`config.mk`:
```
export PLATFORM = ihp-sg13g2
export DESIGN_NAME = avmm_pio_initiator
export DESIGN_NICKNAME = d
export VERILOG_FILES = /design/src/rtl/avmm_pio_pkg.sv /design/src/rtl/avmm_pio_initiator.sv
export SDC_FILE = /design/constraint.sdc
export NUM_CORES = 1
export LEC_CHECK = 0
export ABC_AREA = 1
export BUFFER_PORTS_ARGS = -buffer_cell sg13g2_buf_1
export CORE_MARGIN = 24
export CORE_UTILIZATION = 56
export DETAILED_ROUTE_END_ITERATION = 8
export GPL_ROUTABILITY_DRIVEN = 0
export PLACE_DENSITY = 0.82
export SLEW_MARGIN = 10
export SYNTH_ARGS = -nofsm -noshare
export SYNTH_HDL_FRONTEND = slang
export SYNTH_SLANG_ARGS = --single-unit
```
`constraint.sdc`:
```
create_clock -name clk -period 2.4 [get_ports clk]
set_clock_uncertainty 0.1 [all_clocks]
set_input_delay 0 -clock clk [delete_from_list [all_inputs] [get_ports clk]]
set_output_delay 0 -clock clk [all_outputs]
set_load 0.03 [all_outputs]
```
`src/rtl/avmm_pio_pkg.sv`:
```
// Shared definitions for the Avalon-MM PIO initiator.
// Contents:
//   - command op encodings (3-bit cmd_op)
//   - initiator FSM state enum
//   - register offsets of the PIO target
//   - op_legal() helper used at command accept
package avmm_pio_pkg;

  localparam logic [2:0] OP_WRITE = 3'd0;
  localparam logic [2:0] OP_READ  = 3'd1;
  localparam logic [2:0] OP_SET   = 3'd2;
  localparam logic [2:0] OP_CLR   = 3'd3;
  localparam logic [2:0] OP_POLL  = 3'd4;

  typedef enum logic [2:0] {
    IDLE    = 3'd0,
    RD_REQ  = 3'd1,
    RD_WAIT = 3'd2,
    WR_REQ  = 3'd3,
    GAP     = 3'd4,
    RESP    = 3'd5
  } state_e;

  localparam logic [2:0] PIO_DATA    = 3'd0;
  localparam logic [2:0] PIO_DIR     = 3'd1;
  localparam logic [2:0] PIO_IRQMASK = 3'd2;
  localparam logic [2:0] PIO_EDGE    = 3'd3;
  localparam logic [2:0] PIO_OUTSET  = 3'd4;
  localparam logic [2:0] PIO_OUTCLR  = 3'd5;

  function automatic logic op_legal(input logic [2:0] op);
    return op <= OP_POLL;
  endfunction

endpackage

```
`src/rtl/avmm_pio_initiator.sv`:
```
// Avalon-MM initiator for a PIO-style target. Takes one command at a time
// and turns it into single-beat target transfers.
// Ports:
//   clk, reset           single clock, synchronous active-high reset
//   cmd_valid/cmd_ready  command handshake (ready only while idle)
//   cmd_op/addr/data/mask  WRITE, READ, SET, CLR, POLL command fields
//   rsp_valid/data/err   one-cycle response pulse, no backpressure
//   avm_*                Avalon-MM initiator side (read, active-low write)
module avmm_pio_initiator
  import avmm_pio_pkg::*;
#(
  parameter int ADDR_W       = 3,
  parameter int DATA_W       = 32,
  parameter int READ_LATENCY = 1,
  parameter int POLL_MAX     = 1000,
  parameter int POLL_GAP     = 8
) (
  input  logic              clk,
  input  logic              reset,
  input  logic              cmd_valid,
  output logic              cmd_ready,
  input  logic [2:0]        cmd_op,
  input  logic [ADDR_W-1:0] cmd_addr,
  input  logic [DATA_W-1:0] cmd_data,
  input  logic [DATA_W-1:0] cmd_mask,
  output logic              rsp_valid,
  output logic [DATA_W-1:0] rsp_data,
  output logic              rsp_err,
  output logic [ADDR_W-1:0] avm_address,
  output logic              avm_chipselect,
  output logic              avm_read,
  output logic              avm_write_n,
  output logic [DATA_W-1:0] avm_writedata,
  input  logic [DATA_W-1:0] avm_readdata,
  input  logic              avm_waitrequest
);

  localparam logic [2:0]  LAT_INIT   = 3'(READ_LATENCY);
  localparam logic [15:0] POLL_LIMIT = 16'(POLL_MAX);
  localparam logic [7:0]  GAP_LAST   = (POLL_GAP > 0) ? 8'(POLL_GAP - 1) : 8'd0;
  localparam bit          GAP_EN     = (POLL_GAP > 0);

  state_e            state, state_nx;
  logic [2:0]        op_q;
  logic [ADDR_W-1:0] addr_q;
  logic [DATA_W-1:0] data_q, mask_q, wdata_q, rsp_data_q;
  logic              rsp_err_q;
  logic [2:0]        lat_cnt;
  logic [15:0]       poll_cnt;
  logic [7:0]        gap_cnt;

  logic rd_last, poll_hit, poll_last;

  // Last cycle of the read latency window: readdata is valid now.
  assign rd_last   = (lat_cnt == 3'd1);
  assign poll_hit  = ((avm_readdata ^ data_q) & mask_q) == '0;
  assign poll_last = (poll_cnt + 16'd1) == POLL_LIMIT;

  assign avm_address   = addr_q;
  assign avm_writedata = wdata_q;
  assign rsp_data      = rsp_data_q;
  assign rsp_err       = rsp_err_q;

  always_ff @(posedge clk) begin
    if (reset) state <= IDLE;
    else       state <= state_nx;
  end

  // Strobes are gated by reset so an aborted transfer drops off the bus in
  // the same cycle reset is seen, not one edge later.
  always_comb begin
    state_nx       = state;
    cmd_ready      = 1'b0;
    rsp_valid      = 1'b0;
    avm_chipselect = 1'b0;
    avm_read       = 1'b0;
    avm_write_n    = 1'b1;
    case (state)
      IDLE: begin
        cmd_ready = 1'b1;
        if (cmd_valid) begin
          if (!op_legal(cmd_op))     state_nx = RESP;
          else if (cmd_op == OP_WRITE) state_nx = WR_REQ;
          else                       state_nx = RD_REQ;
        end
      end
      RD_REQ: begin
        avm_chipselect = !reset;
        avm_read       = !reset;
        if (!avm_waitrequest) state_nx = RD_WAIT;
      end
      RD_WAIT: begin
        if (rd_last) begin
          case (op_q)
            OP_READ:        state_nx = RESP;
            OP_SET, OP_CLR: state_nx = WR_REQ;
            default: begin
              if (poll_hit || poll_last) state_nx = RESP;
              else if (GAP_EN)           state_nx = GAP;
              else                       state_nx = RD_REQ;
            end
          endcase
        end
      end
      WR_REQ: begin
        avm_chipselect = !reset;
        avm_write_n    = reset;
        if (!avm_waitrequest) state_nx = RESP;
      end
      GAP: begin
        if (gap_cnt == GAP_LAST) state_nx = RD_REQ;
      end
      RESP: begin
        rsp_valid = !reset;
        state_nx  = IDLE;
      end
      default: state_nx = IDLE;
    endcase
  end

  always_ff @(posedge clk) begin
    if (reset) begin
      op_q       <= OP_WRITE;
      addr_q     <= '0;
      data_q     <= '0;
      mask_q     <= '0;
      wdata_q    <= '0;
      rsp_data_q <= '0;
      rsp_err_q  <= 1'b0;
      lat_cnt    <= '0;
      poll_cnt   <= '0;
      gap_cnt    <= '0;
    end else begin
      case (state)
        IDLE: begin
          if (cmd_valid) begin
            op_q     <= cmd_op;
            addr_q   <= cmd_addr;
            data_q   <= cmd_data;
            mask_q   <= cmd_mask;
            poll_cnt <= '0;
            if (!op_legal(cmd_op)) begin
              rsp_data_q <= '0;
              rsp_err_q  <= 1'b1;
            end else if (cmd_op == OP_WRITE) begin
              wdata_q <= cmd_data;
            end
          end
        end
        RD_REQ: begin
          if (!avm_waitrequest) lat_cnt <= LAT_INIT;
        end
        RD_WAIT: begin
          if (rd_last) begin
            rsp_data_q <= avm_readdata;
            rsp_err_q  <= 1'b0;
            case (op_q)
              OP_SET: wdata_q <= avm_readdata | data_q;
              OP_CLR: wdata_q <= avm_readdata & ~data_q;
              OP_POLL: begin
                if (!poll_hit) begin
                  if (poll_last) rsp_err_q <= 1'b1;
                  else           poll_cnt  <= poll_cnt + 16'd1;
                  gap_cnt <= '0;
                end
              end
              default: ;
            endcase
          end else begin
            lat_cnt <= lat_cnt - 3'd1;
          end
        end
        WR_REQ: begin
          if (!avm_waitrequest) begin
            rsp_data_q <= wdata_q;
            rsp_err_q  <= 1'b0;
          end
        end
        GAP: gap_cnt <= gap_cnt + 8'd1;
        default: ;
      endcase
    end
  end

endmodule

```
== After elaboration in Yosys (flattened, before gate mapping) ==
Cells that the tools add are included.

* Flip-flop bits (word level): 165
* Input port bits: 106
* Output and inout bits: 73

* $add $sub $neg: 3
* Bitwise operators: 5
* Magnitude comparators: 1
* Reductions and logical operators: 18
* Equality and inequality tests: 25
* Multiplexer cells: 47

{| class="wikitable"
|+ Operator list
! operator !! number
|-
| 32-bit 2-to-1 mux || 8
|-
| 32-bit case mux with 2 select lines || 2
|-
| 32-bit case mux with 3 select lines || 1
|-
| 16-bit 2-to-1 mux || 5
|-
| 32-bit bitwise AND || 2
|-
| 32-bit zero test || 1
|-
| 32-bit inverter || 1
|-
| 32-bit bitwise OR || 1
|-
| 16-bit case mux with 2 select lines || 1
|-
| 32-bit bitwise XOR || 1
|-
| 3-bit 2-to-1 mux || 8
|-
| 8-bit 2-to-1 mux || 3
|-
| 2-bit != test, second input constant || 12
|-
| 16-bit by 1-bit adder with 16-bit output, second input constant || 1
|-
| 16-bit by 10-bit == test with 1-bit output, second input constant || 1
|-
| 8-bit case mux with 2 select lines || 1
|-
| 3-bit case mux with 5 select lines || 1
|-
| 1-bit 2-to-1 mux || 13
|-
| 3-bit by 2-bit == test with 1-bit output, second input constant || 4
|-
| 3-bit case mux with 2 select lines || 2
|-
| 6-bit AND reduction || 2
|-
| 5-bit AND reduction || 2
|-
| 3-bit by 1-bit == test with 1-bit output, second input constant || 3
|-
| 3-bit == test, second input constant || 3
|-
| 16 further kinds || 20
|}

== Logic depth before layout (Yosys ltp) ==
Gate-level depths: netlist (run 1).

* Word-level depth: 8
* Gate-level depth with buffers: 19
* Mapped depth without buffers: 17

== Worst setup path before layout (run 1) ==
Ideal clock, no wire load.

* Kind: register -> register
* Start point: register poll_cnt[1]
* End point: register poll_cnt[10]
* Setup slack: 0.551 ns
* Library setup time: 0.119 ns
* Clock period less this slack: 1.849 ns
* Stages on the path, launching flop included: 15
* Arrival time: 1.630 ns
* Cells stage by stage: dfrbpq_1 nand2_2 nor3_2 nand4_1 nor3_2 nand4_1 nor2_2 nand3_1 xor2_1 nand2_2 buf_8 nand2_2 nand2_1 nand2_1 nor2b_2

* Longest elaborated chain between the ends: 6
* Elaborated cells between the ends (all ways): 9
* Those cells by class: add/sub: 1; eq/ne: 2; mux: 5; reduce/logical: 1

{| class="wikitable"
|+ Ends and longest elaborated chain
! item !! RTL line !! RTL
|-
| start, declared || avmm_pio_initiator.sv:49 || <nowiki>logic [15:0] poll_cnt;</nowiki>
|-
| start signal, assigned || avmm_pio_initiator.sv:163 || <nowiki>else poll_cnt <= poll_cnt + 16'd1;</nowiki>
|-
| 16-bit by 1-bit adder with 16-bit output * || avmm_pio_initiator.sv:57, avmm_pio_initiator.sv:163 ||
|-
| 16-bit 2-to-1 mux || avmm_pio_initiator.sv:162 || <nowiki>if (poll_last) rsp_err_q <= 1'b1;</nowiki>
|-
| 16-bit 2-to-1 mux || avmm_pio_initiator.sv:161 || <nowiki>if (!poll_hit) begin</nowiki>
|-
| 16-bit 2-to-1 mux || avmm_pio_initiator.sv:157 || <nowiki>case (op_q)</nowiki>
|-
| 16-bit 2-to-1 mux || avmm_pio_initiator.sv:154 || <nowiki>if (rd_last) begin</nowiki>
|-
| 16-bit case mux with 2 select lines || avmm_pio_initiator.sv:134 || <nowiki>case (state)</nowiki>
|}

Mark *: on every way between the ends. The rest lies on a longest branch, timed or not. The select of a mux whose other input is x is not followed.
A chain may end at the register's enable or synchronous reset.

== Worst setup path in the final report (run 1) ==
* Start point: register poll_cnt[1]
* End point: register poll_cnt[3]

Same word-level chain as after synthesis.

==> results_dict.tcl, run 1 <==
set metrics [dict create \
    hold_path_class "primary input to flop" \
    rrSetupSlack_ns 0.17 \
    path_max_fanout 7 \
    synth_top_area_cell "dfrbpq_1" \
    drv_slew 0 \
    h-tree-depth 5 \
    netlist_area_sq_mm 0.0160 \
    min_from "cmd_valid" \
    fmax_mhz 449 \
    finalHoldViolCount 0 \
    wl_um 41000 \
    synth.area.top_cells "dfrbpq_1 (51%), a21oi_1 (9.1%), o21ai_1 (8.6%), nand2_1 (5.7%), nor2_1 (4.7%)" \
    max_cap_viol_count 0 \
    n_tap_cell 0 \
    die_w_um 217 \
    hpwl_um 29700 \
    core_sq_mm 0.0280 \
    ys_ff_latch 165 \
    synth_cell_type_count 33 \
    post_cts_resized 0 \
    power_density_mw_per_mm2 501 \
    die_h_um 217 \
    violations "fanout limit" \
    holdPathStages 7 \
    critPathSlowestCell "nor3_1" \
    cp.required_ns 2.55 \
    startpoint_type "flop" \
    cts_buffer_depth 3 \
    fin_util_pct 78.5 \
    rows 44 \
    drv_fanout 1 \
    drive_above_1_share_pct 4.14 \
    r2r_cells 16 \
    portBuffers 178 \
    nNetsFinal 1744 \
    area_delta_synth_final_pct 37.7 \
    worst-setup-path-type "flop to flop" \
    overflow 0 \
    synthFlopType "dfrbpq_1" \
    path_clk_slew_ns 0.03 \
    synth_top_area_share_pct 50.6 \
    slew-limit-headroom_pct 86.3 \
    fin_crit_sh_pct 92.9 \
    status "complete, but fails checks" \
    cp-end-kind "flop" \
    grt_pass1_wl_um 63700 \
    r2r_start "poll_cnt[1]$_SDFFE_PP0P_" \
    setup_tns_ns 0 \
    io_pins 179 \
    die_area_sq_mm 0.0470 \
    whs_endpoint "avm_writedata[2]$_SDFFE_PP0P_" \
    tightest_slew_ns 0.344 \
    cts_tree "built" \
    setup_viol 0 \
    layout_common_cells "buf_1 (282), dfrbpq_1 (165), tiehi (165)" \
    ant_nets 0 \
    track_usage_pct 11.5 \
    syn_inst 1102 \
    ys_seq_area_share_pct 50.6 \
    grt_max_degree 17 \
    max_stage_delay_ns 0.23 \
    root_buffer "buf_8" \
    cp.arrival_ns 2.38 \
    antenna_found_initial 0 \
    drc_errors 0 \
    num_vias 9324 \
    routedWlPerCell_um 25.0 \
    via_per_inst 5.68 \
    leakage_uw 0.526 \
    layout_min_cycle_time_ns 2.23 \
    clk-insertion-delay-late_ns 0.37 \
    stdcell_count 1641 \
    cts_buffers 49 \
    grt_pass1_vias 9231 \
    start_util_pct 57.0 \
    initialDrtViolationCount 765 \
    worstPathCellList "nand3_1 > nor3_1 > nand4_1 > xnor2_1 > nand2_1 > a21oi_1 > nand2_1 > nor2_1 > nand2_1 > nor2_1 > nand2_2 > buf_1 > buf_1 > nand3_1 > nand2_1 > nor2_1" \
    layout_commonest_cell "buf_1" \
    totalPowerFinal_uw 11000 \
    regToRegEndpoint "poll_cnt[3]$_SDFFE_PP0P_" \
    avgSynthCellArea_sq_um 14.5 \
    ir_drop_v 0.0189 \
    dp_cells 1476 \
    drt_pass1_iterations 5 \
    antenna_cells 0 \
    cpMostUsedCell "nand2_1" \
    synth-warning-count 1 \
    hold_ws_ns 0.0233 \
    clkSinkCount 165 \
]
-- worst max-delay path by stage --
stage / slack, ns / start / depth (start not counted) / end
2_1_floorplan: 0.55 / poll_cnt[1]$_SDFFE_PP0P_ / 14 / poll_cnt[10]$_SDFFE_PP0P_
3_3_place_gp: 0.30 / poll_cnt[1]$_SDFFE_PP0P_ / 15 / poll_cnt[9]$_SDFFE_PP0P_
3_5_place_dp: 0.18 / poll_cnt[0]$_SDFFE_PP0P_ / 14 / poll_cnt[3]$_SDFFE_PP0P_
4_1_cts: 0.18 / poll_cnt[0]$_SDFFE_PP0P_ / 14 / poll_cnt[3]$_SDFFE_PP0P_
5_1_grt: -0.003 / poll_cnt[0]$_SDFFE_PP0P_ / 18 / poll_cnt[3]$_SDFFE_PP0P_
6_report: 0.17 / poll_cnt[1]$_SDFFE_PP0P_ / 16 / poll_cnt[3]$_SDFFE_PP0P_
-- metal layers --
metal	GRT usage [%]	routed length (um)
Metal4	0.399	2350
Metal5	0	0
Metal2	30.6	21700
Metal3	16.8	17000
-- metrics by stage --
step / instance area, sq um / worst slack, ns
after floorplan: 17200 / 0.551
after global routing: 22000 / -0.00269
after global placement: 18700 / 0.304
final: 22000 / 0.171
after CTS: 22000 / 0.178
after detailed placement: 18700 / 0.183
-- cells by family after synthesis --
kind of cell / after synthesis / synth area share, %
AO/OA/AOI/OAI: 362 / 21.3
XOR/XNOR: 13 / 1.18
buffers and inverters: 183 / 7.33
flip-flops: 165 / 50.6
other: 1 / 0.0454
AND/OR/NAND/NOR: 378 / 19.5
-- cells in the mapped netlist, types with 3 or more instances --
cell type and count:
a21oi_1 160, o21ai_1 151, nor3_1 11, nand2_2 3
nand4_1 12, xor2_1 8, a21o_1 17, nor4_1 3
nor2_1 103, and2_1 3, nand2b_1 30, nor2b_2 7
a22oi_1 33, inv_1 108, nand3_1 67, dfrbpq_1 165
xnor2_1 5, buf_1 69, and3_1 4, nand2_1 126
-- sequential cells by signal, summed over array words and instances (netlist names) --
| signal | cells |
|---|---|
| data_q | 32 |
| poll_cnt | 16 |
| avm_writedata | 32 |
| state | 3 |
| mask_q | 32 |
| op_q | 3 |
| rsp_err | 1 |
| rsp_data | 32 |
| avm_address | 3 |
| lat_cnt | 3 |
| gap_cnt | 8 |
-- repair_timing --
item,4_1_cts,5_1_grt
setup endpoints to repair,0,9
setup buffers,0,3
hold buffers,108,0
hold endpoints to repair,144,0
-- worst max-delay path: cells and delay by family, from the launching register on --
family | cells | cell delay (ns)
xor+xnor | 1 | 0.15
compound gates | 1 | 0.08
flops | 1 | 0.21
simple gates | 12 | 1.28
buf+inv | 2 | 0.30
-- where the power goes --
part           switching, uW  internal (uW)  total, uW
registers                343           4850       5190
logic                   1920           1020       2940
clock network            905           1980       2890
total                   3160           7850      11000
-- layout make-up --
cell class	count	area, sq um
clock buffer	49	1500
clock inverter	5	27.2
fill	1194	6030
inverter	110	613
multi-input combinational	753	6720
sequential	165	8080
tie	165	1200
timing repair buffer	394	3850
(Power assumes the default switching activity.)
==> inputs of run 2 (changes only) <==
CORE_UTILIZATION = 23   (was 56)
PLACE_DENSITY = default   (was 0.82)
==> results_dict.tcl, run 2 (same netlist as run 1, synthesis figures left out) <==
set metrics [dict create \
    rsz0062_at_grt "no" \
    intPower_uw 7890 \
    top_layer "Metal4" \
    drv_fanout 1 \
    layout_commonest_cell "buf_1" \
    antenna_cells 0 \
    clkPwrFrac_pct 26.3 \
    layout_min_cycle_time_ns 2.22 \
    via_per_inst 5.57 \
    hold_path_class "primary input to flop" \
    leakage_uw 3.03 \
    io_pins 179 \
    dp_cells 1484 \
    grt_pass1_vias 9372 \
    grt_max_degree 17 \
    cts_tree "built" \
    fin_crit_sh_pct 92.6 \
    die_area_sq_mm 0.0971 \
    wl_metal2_um 23700 \
    routedWlPerCell_um 27.8 \
    cp-end-kind "flop" \
    clk-insertion-delay-late_ns 0.38 \
    fmax_mhz 450 \
    cp_top_family "simple AND/OR/NAND/NOR gates" \
    wl_um 46000 \
    rows 69 \
    power_switching_share_pct 29.1 \
    die_h_um 312 \
    placed_area_sq_mm 0.0188 \
    hold_ws_ns 0.0174 \
    nNetsFinal 1756 \
    status "complete, but fails checks" \
    cp.arrival_ns 2.38 \
    h-tree-depth 5 \
    clkSinkCount 165 \
    core_sq_mm 0.0687 \
    metal3_length_um 20600 \
    switchingPower_uw 3250 \
    final_area_sq_mm 0.0221 \
    power_frac_seq_pct 46.5 \
    ir_drop_v 0.0122 \
    drt_pass1_iterations 5 \
    setup_viol 0 \
    die_w_um 312 \
    critPathSlowestCell "nand4_1" \
    cp.required_ns 2.56 \
    hpwl_um 36300 \
    power_density_mw_per_mm2 503 \
    ant_nets 0 \
    pwr-share-comb_pct 27.2 \
    max_stage_delay_ns 0.22 \
    startpoint_type "flop" \
    grt_pass1_wl_um 68500 \
    cts_buffers 49 \
    cts_buffer_depth 3 \
    layout_common_cells "buf_1 (285), dfrbpq_1 (165), tiehi (165)" \
    fin_util_pct 32.2 \
    overflow 0 \
    wl_metal4_um 1650 \
    drive_above_1_share_pct 4.72 \
    drc_errors 0 \
    track_usage_pct 6.18 \
    initialDrtViolationCount 546 \
    path_clk_slew_ns 0.03 \
    area_delta_synth_final_pct 38.6 \
    violations "fanout limit" \
    portBuffers 178 \
    worstPathCellList "nand2_2 > nor3_2 > nand4_1 > nor3_2 > nand4_1 > buf_4 > nor2_2 > nand2_1 > xnor2_1 > nor2_1 > nand2_2 > nand2_2 > inv_8 > buf_1 > nor2_1 > nor2_1" \
    path_max_fanout 8 \
    worst-path-buf-inv 3 \
    start_util_pct 23.2 \
    num_vias 9207 \
    root_buffer "buf_8" \
    slew-limit-headroom_pct 82.5 \
    finalHoldViolCount 0 \
    max_cap_viol_count 0 \
    tightest_slew_ns 0.438 \
    drv_slew 0 \
    stdcell_count 1653 \
    n_tap_cell 0 \
    worst-setup-path-type "flop to flop" \
    antenna_found_initial 0 \
    setup_tns_ns 0 \
]
## run 2: worst register-to-register path: cells and delay by family, from the launching register on
kind / cells / stage delay [ns]
XOR/XNOR: 1 / 0.11
buffers and inverters: 3 / 0.30
flip-flops: 1 / 0.21
AND/OR/NAND/NOR: 12 / 1.41
## run 2: power by group through the flow
stage | sequential, uW | clock (uW) | combinational [uW]
floorplan | 5430 | 0 | 1640
global placement | 5190 | 0 | 2850
detailed placement | 5210 | 0 | 2890
CTS | 5180 | 2980 | 3040
global route | 5250 | 3110 | 3410
finish | 5180 | 2930 | 3030
## run 2: worst paths after layout
kind	depth (start not counted)	slack (ns)	start	to
worst max register to register	16	0.18	poll_cnt[1]$_SDFFE_PP0P_	poll_cnt[11]$_SDFFE_PP0P_
worst min-delay path	6	0.02	cmd_valid	op_q[1]$_SDFFE_PP0P_
worst min register to register	2	0.19	mask_q[12]$_SDFFE_PP0P_	mask_q[12]$_SDFFE_PP0P_
worst max-delay path	16	0.18	poll_cnt[1]$_SDFFE_PP0P_	poll_cnt[11]$_SDFFE_PP0P_
## run 2: final cells by class
cell class,instances,area (sq um)
fill,4531,46600
sequential,165,8080
multi-input combinational,753,6730
timing repair buffer,406,3990
clock buffer,49,1500
tie,165,1200
inverter,110,613
clock inverter,5,27.2
## run 2: what timing repair did
| action | CTS | global route |
|---|---|---|
| setup endpoints to repair | 0 | 12 |
| hold endpoints to repair | 144 | 0 |
| setup buffers | 0 | 6 |
| hold buffers | 109 | 0 |
| resized for setup | 0 | 2 |
## run 2: stage by stage
stage               total power, uW  setup WS (ns)
finish                        11100          0.177
floorplan                      7060          0.551
global placement               8040          0.253
detailed placement             8110          0.105
global route                  11800        0.00203
CTS                           11200         0.0905
## run 2: per-layer routing
layer | vias up | track usage (%)
Metal5 | - | 0
Metal3 | 221 | 9.88
Metal1 | 4778 | -
Metal4 | 0 | 0.0829
Metal2 | 4208 | 15.3
==> inputs of run 3 (changes only) <==
ABC_AREA = default   (was 1)
PLACE_DENSITY_LB_ADDON = 0.1   (was default)
==> results_dict.tcl, run 3 <==
set metrics [dict create \
    setup_viol 0 \
    finalHoldViolCount 0 \
    drv_slew 0 \
    cp.required_ns 2.56 \
    worst-setup-path-type "flop to flop" \
    synth.area.top_cells "dfrbpq_1 (48%), nand2_1 (11%), a21oi_1 (8.6%), nor2_1 (3.7%), mux2_1 (3.4%)" \
    cts_buffer_depth 3 \
    ant_nets 0 \
    drc_errors 0 \
    ys_ff_latch 165 \
    die_area_sq_mm 0.102 \
    initialDrtViolationCount 294 \
    n_tap_cell 0 \
    grt_pass1_vias 9788 \
    rrSetupSlack_ns 0.11 \
    overflow 0 \
    hold_ws_ns 0.0539 \
    wl_metal2_um 25900 \
    dp_cells 1484 \
    ys_seq_area_share_pct 48.0 \
    wl_metal4_um 433 \
    area_delta_synth_final_pct 34.5 \
    hold_path_class "primary input to flop" \
    drt_pass1_iterations 4 \
    startpoint_type "flop" \
    antenna_found_initial 0 \
    synth-warning-count 1 \
    power_density_mw_per_mm2 446 \
    ir_drop_v 0.00682 \
    root_buffer "buf_8" \
    h-tree-depth 5 \
    stdcell_count 1645 \
    netlist_area_sq_mm 0.0169 \
    die_w_um 319 \
    track_usage_pct 6.54 \
    clkSinkCount 165 \
    drv_fanout 1 \
    drive_above_1_share_pct 4.13 \
    status "complete, but fails checks" \
    setup_tns_ns 0 \
    tightest_slew_ns 0.409 \
    rsz0062_at_grt "no" \
    top_layer "Metal5" \
    leakage_uw 3.14 \
    grt_pass1_wl_um 74800 \
    layout_commonest_cell "buf_1" \
    die_h_um 319 \
    routedWlPerCell_um 30.5 \
    start_util_pct 23.6 \
    hpwl_um 40400 \
    slew-limit-headroom_pct 83.7 \
    post_cts_resized 0 \
    nNetsFinal 1748 \
    fmax_mhz 436 \
    via_per_inst 5.40 \
    path_clk_slew_ns 0.03 \
    violations "fanout limit" \
    cp.arrival_ns 2.45 \
    cts_buffers 49 \
    metal3_length_um 23900 \
    synth_cell_type_count 35 \
    synth_top_area_share_pct 48.0 \
    avgSynthCellArea_sq_um 15.0 \
    portBuffers 178 \
    path_max_fanout 7 \
    cp-end-kind "flop" \
    core_sq_mm 0.0715 \
    cts_tree "built" \
    io_pins 179 \
    clk-insertion-delay-late_ns 0.38 \
    syn_inst 1121 \
    layout_min_cycle_time_ns 2.29 \
    num_vias 8880 \
    max_cap_viol_count 0 \
    layout_common_cells "buf_1 (281), nand2_1 (248), dfrbpq_1 (165), tiehi (165), a21oi_1 (160)" \
    synth_common_cells "nand2_1 (248), dfrbpq_1 (165), a21oi_1 (160), nor2_1 (86), buf_1 (60)" \
    synth_top_area_cell "dfrbpq_1" \
    fin_crit_sh_pct 95.5 \
    synth.most_common_cell "nand2_1" \
    grt_max_degree 17 \
    synthFlopType "dfrbpq_1" \
    antenna_cells 0 \
    rows 70 \
    wl_um 50200 \
]
[run 3: cell count changes in the layout (fill, tap and decap cells not counted), moves of 18 or more]
cell	change
mux2_1	+32
o21ai_1	-101
xor2_1	+24
nand2b_1	-26
nor3_1	+36
nand2_1	+122
nor2b_1	+35
inv_1	-96
a221oi_1	+18
nand3_1	-24
[run 3: metal layers]
metal / vias up / track usage, %
Metal2: 3968 / 15.0
Metal4: 2 / 0.0125
Metal5: - / 0
Metal1: 4825 / -
Metal3: 85 / 11.4
[run 3: where the power goes]
group	switching, uW	internal [uW]	total [uW]
clock network	983	1980	2970
registers	211	4260	4470
logic	1710	953	2670
[run 3: cell type report]
class / instances / area (sq um)
clock buffer: 49 / 1500
clock inverter: 5 / 27.2
fill: 4868 / 48800
inverter: 13 / 76.2
multi-input combinational: 849 / 7880
sequential: 165 / 8080
tie: 165 / 1200
timing repair buffer: 399 / 3900
[run 3: cell families after synthesis]
| group | count (synthesis) | synth area share [%] |
|---|---|---|
| AND/OR/NAND/NOR | 520 | 25.1 |
| AO/OA/AOI/OAI | 264 | 15.4 |
| flip-flops | 165 | 48.0 |
| buffers and inverters | 106 | 5.25 |
| XOR/XNOR | 33 | 2.84 |
| multiplexers | 32 | 3.45 |
| other | 1 | 0.0431 |
[run 3: path summary, 6_finish.rpt]
| kind | from | to | depth (start not counted) |
|---|---|---|---|
| max | state[1]$_SDFFE_PP0P_ | state[1]$_SDFFE_PP0P_ | 8 |
| min | cmd_mask[8] | mask_q[8]$_SDFFE_PP0P_ | 4 |
| max reg2reg | state[1]$_SDFFE_PP0P_ | state[1]$_SDFFE_PP0P_ | 8 |
| min reg2reg | rsp_data[16]$_SDFFE_PP0P_ | rsp_data[16]$_SDFFE_PP0P_ | 2 |
[run 3: what timing repair did]
action | 4_1_cts | 5_1_grt
endpoints found under the hold margin | 146 | 0
hold buffers | 107 | 0
setup buffers | 0 | 0
[run 3: critical path, stage by stage (launching register included)]
cell and delay, ns:
dfrbpq_1 0.26, nor2b_2 0.16, and2_1 0.11, buf_1 0.16, a221oi_1 0.28, nand2_1 0.14
dlygate4sd3_1 0.41, a221oi_1 0.16, dlygate4sd3_1 0.40
[run 3: stage by stage]
| step | power (uW) | utilization [%] | worst slack, ns | area [sq um] |
|---|---|---|---|---|
| 2_1_floorplan | 6180 | - | 0.881 | 18000 |
| 3_5_place_dp | 7110 | 27.1 | 0.446 | 19400 |
| 6_report | 10100 | 31.7 | 0.108 | 22700 |
| 4_1_cts | 10200 | 31.7 | 0.153 | 22700 |
| 3_3_place_gp | 7120 | 27.1 | 0.463 | 19400 |
| 5_1_grt | 10700 | 31.7 | 0.000853 | 22700 |
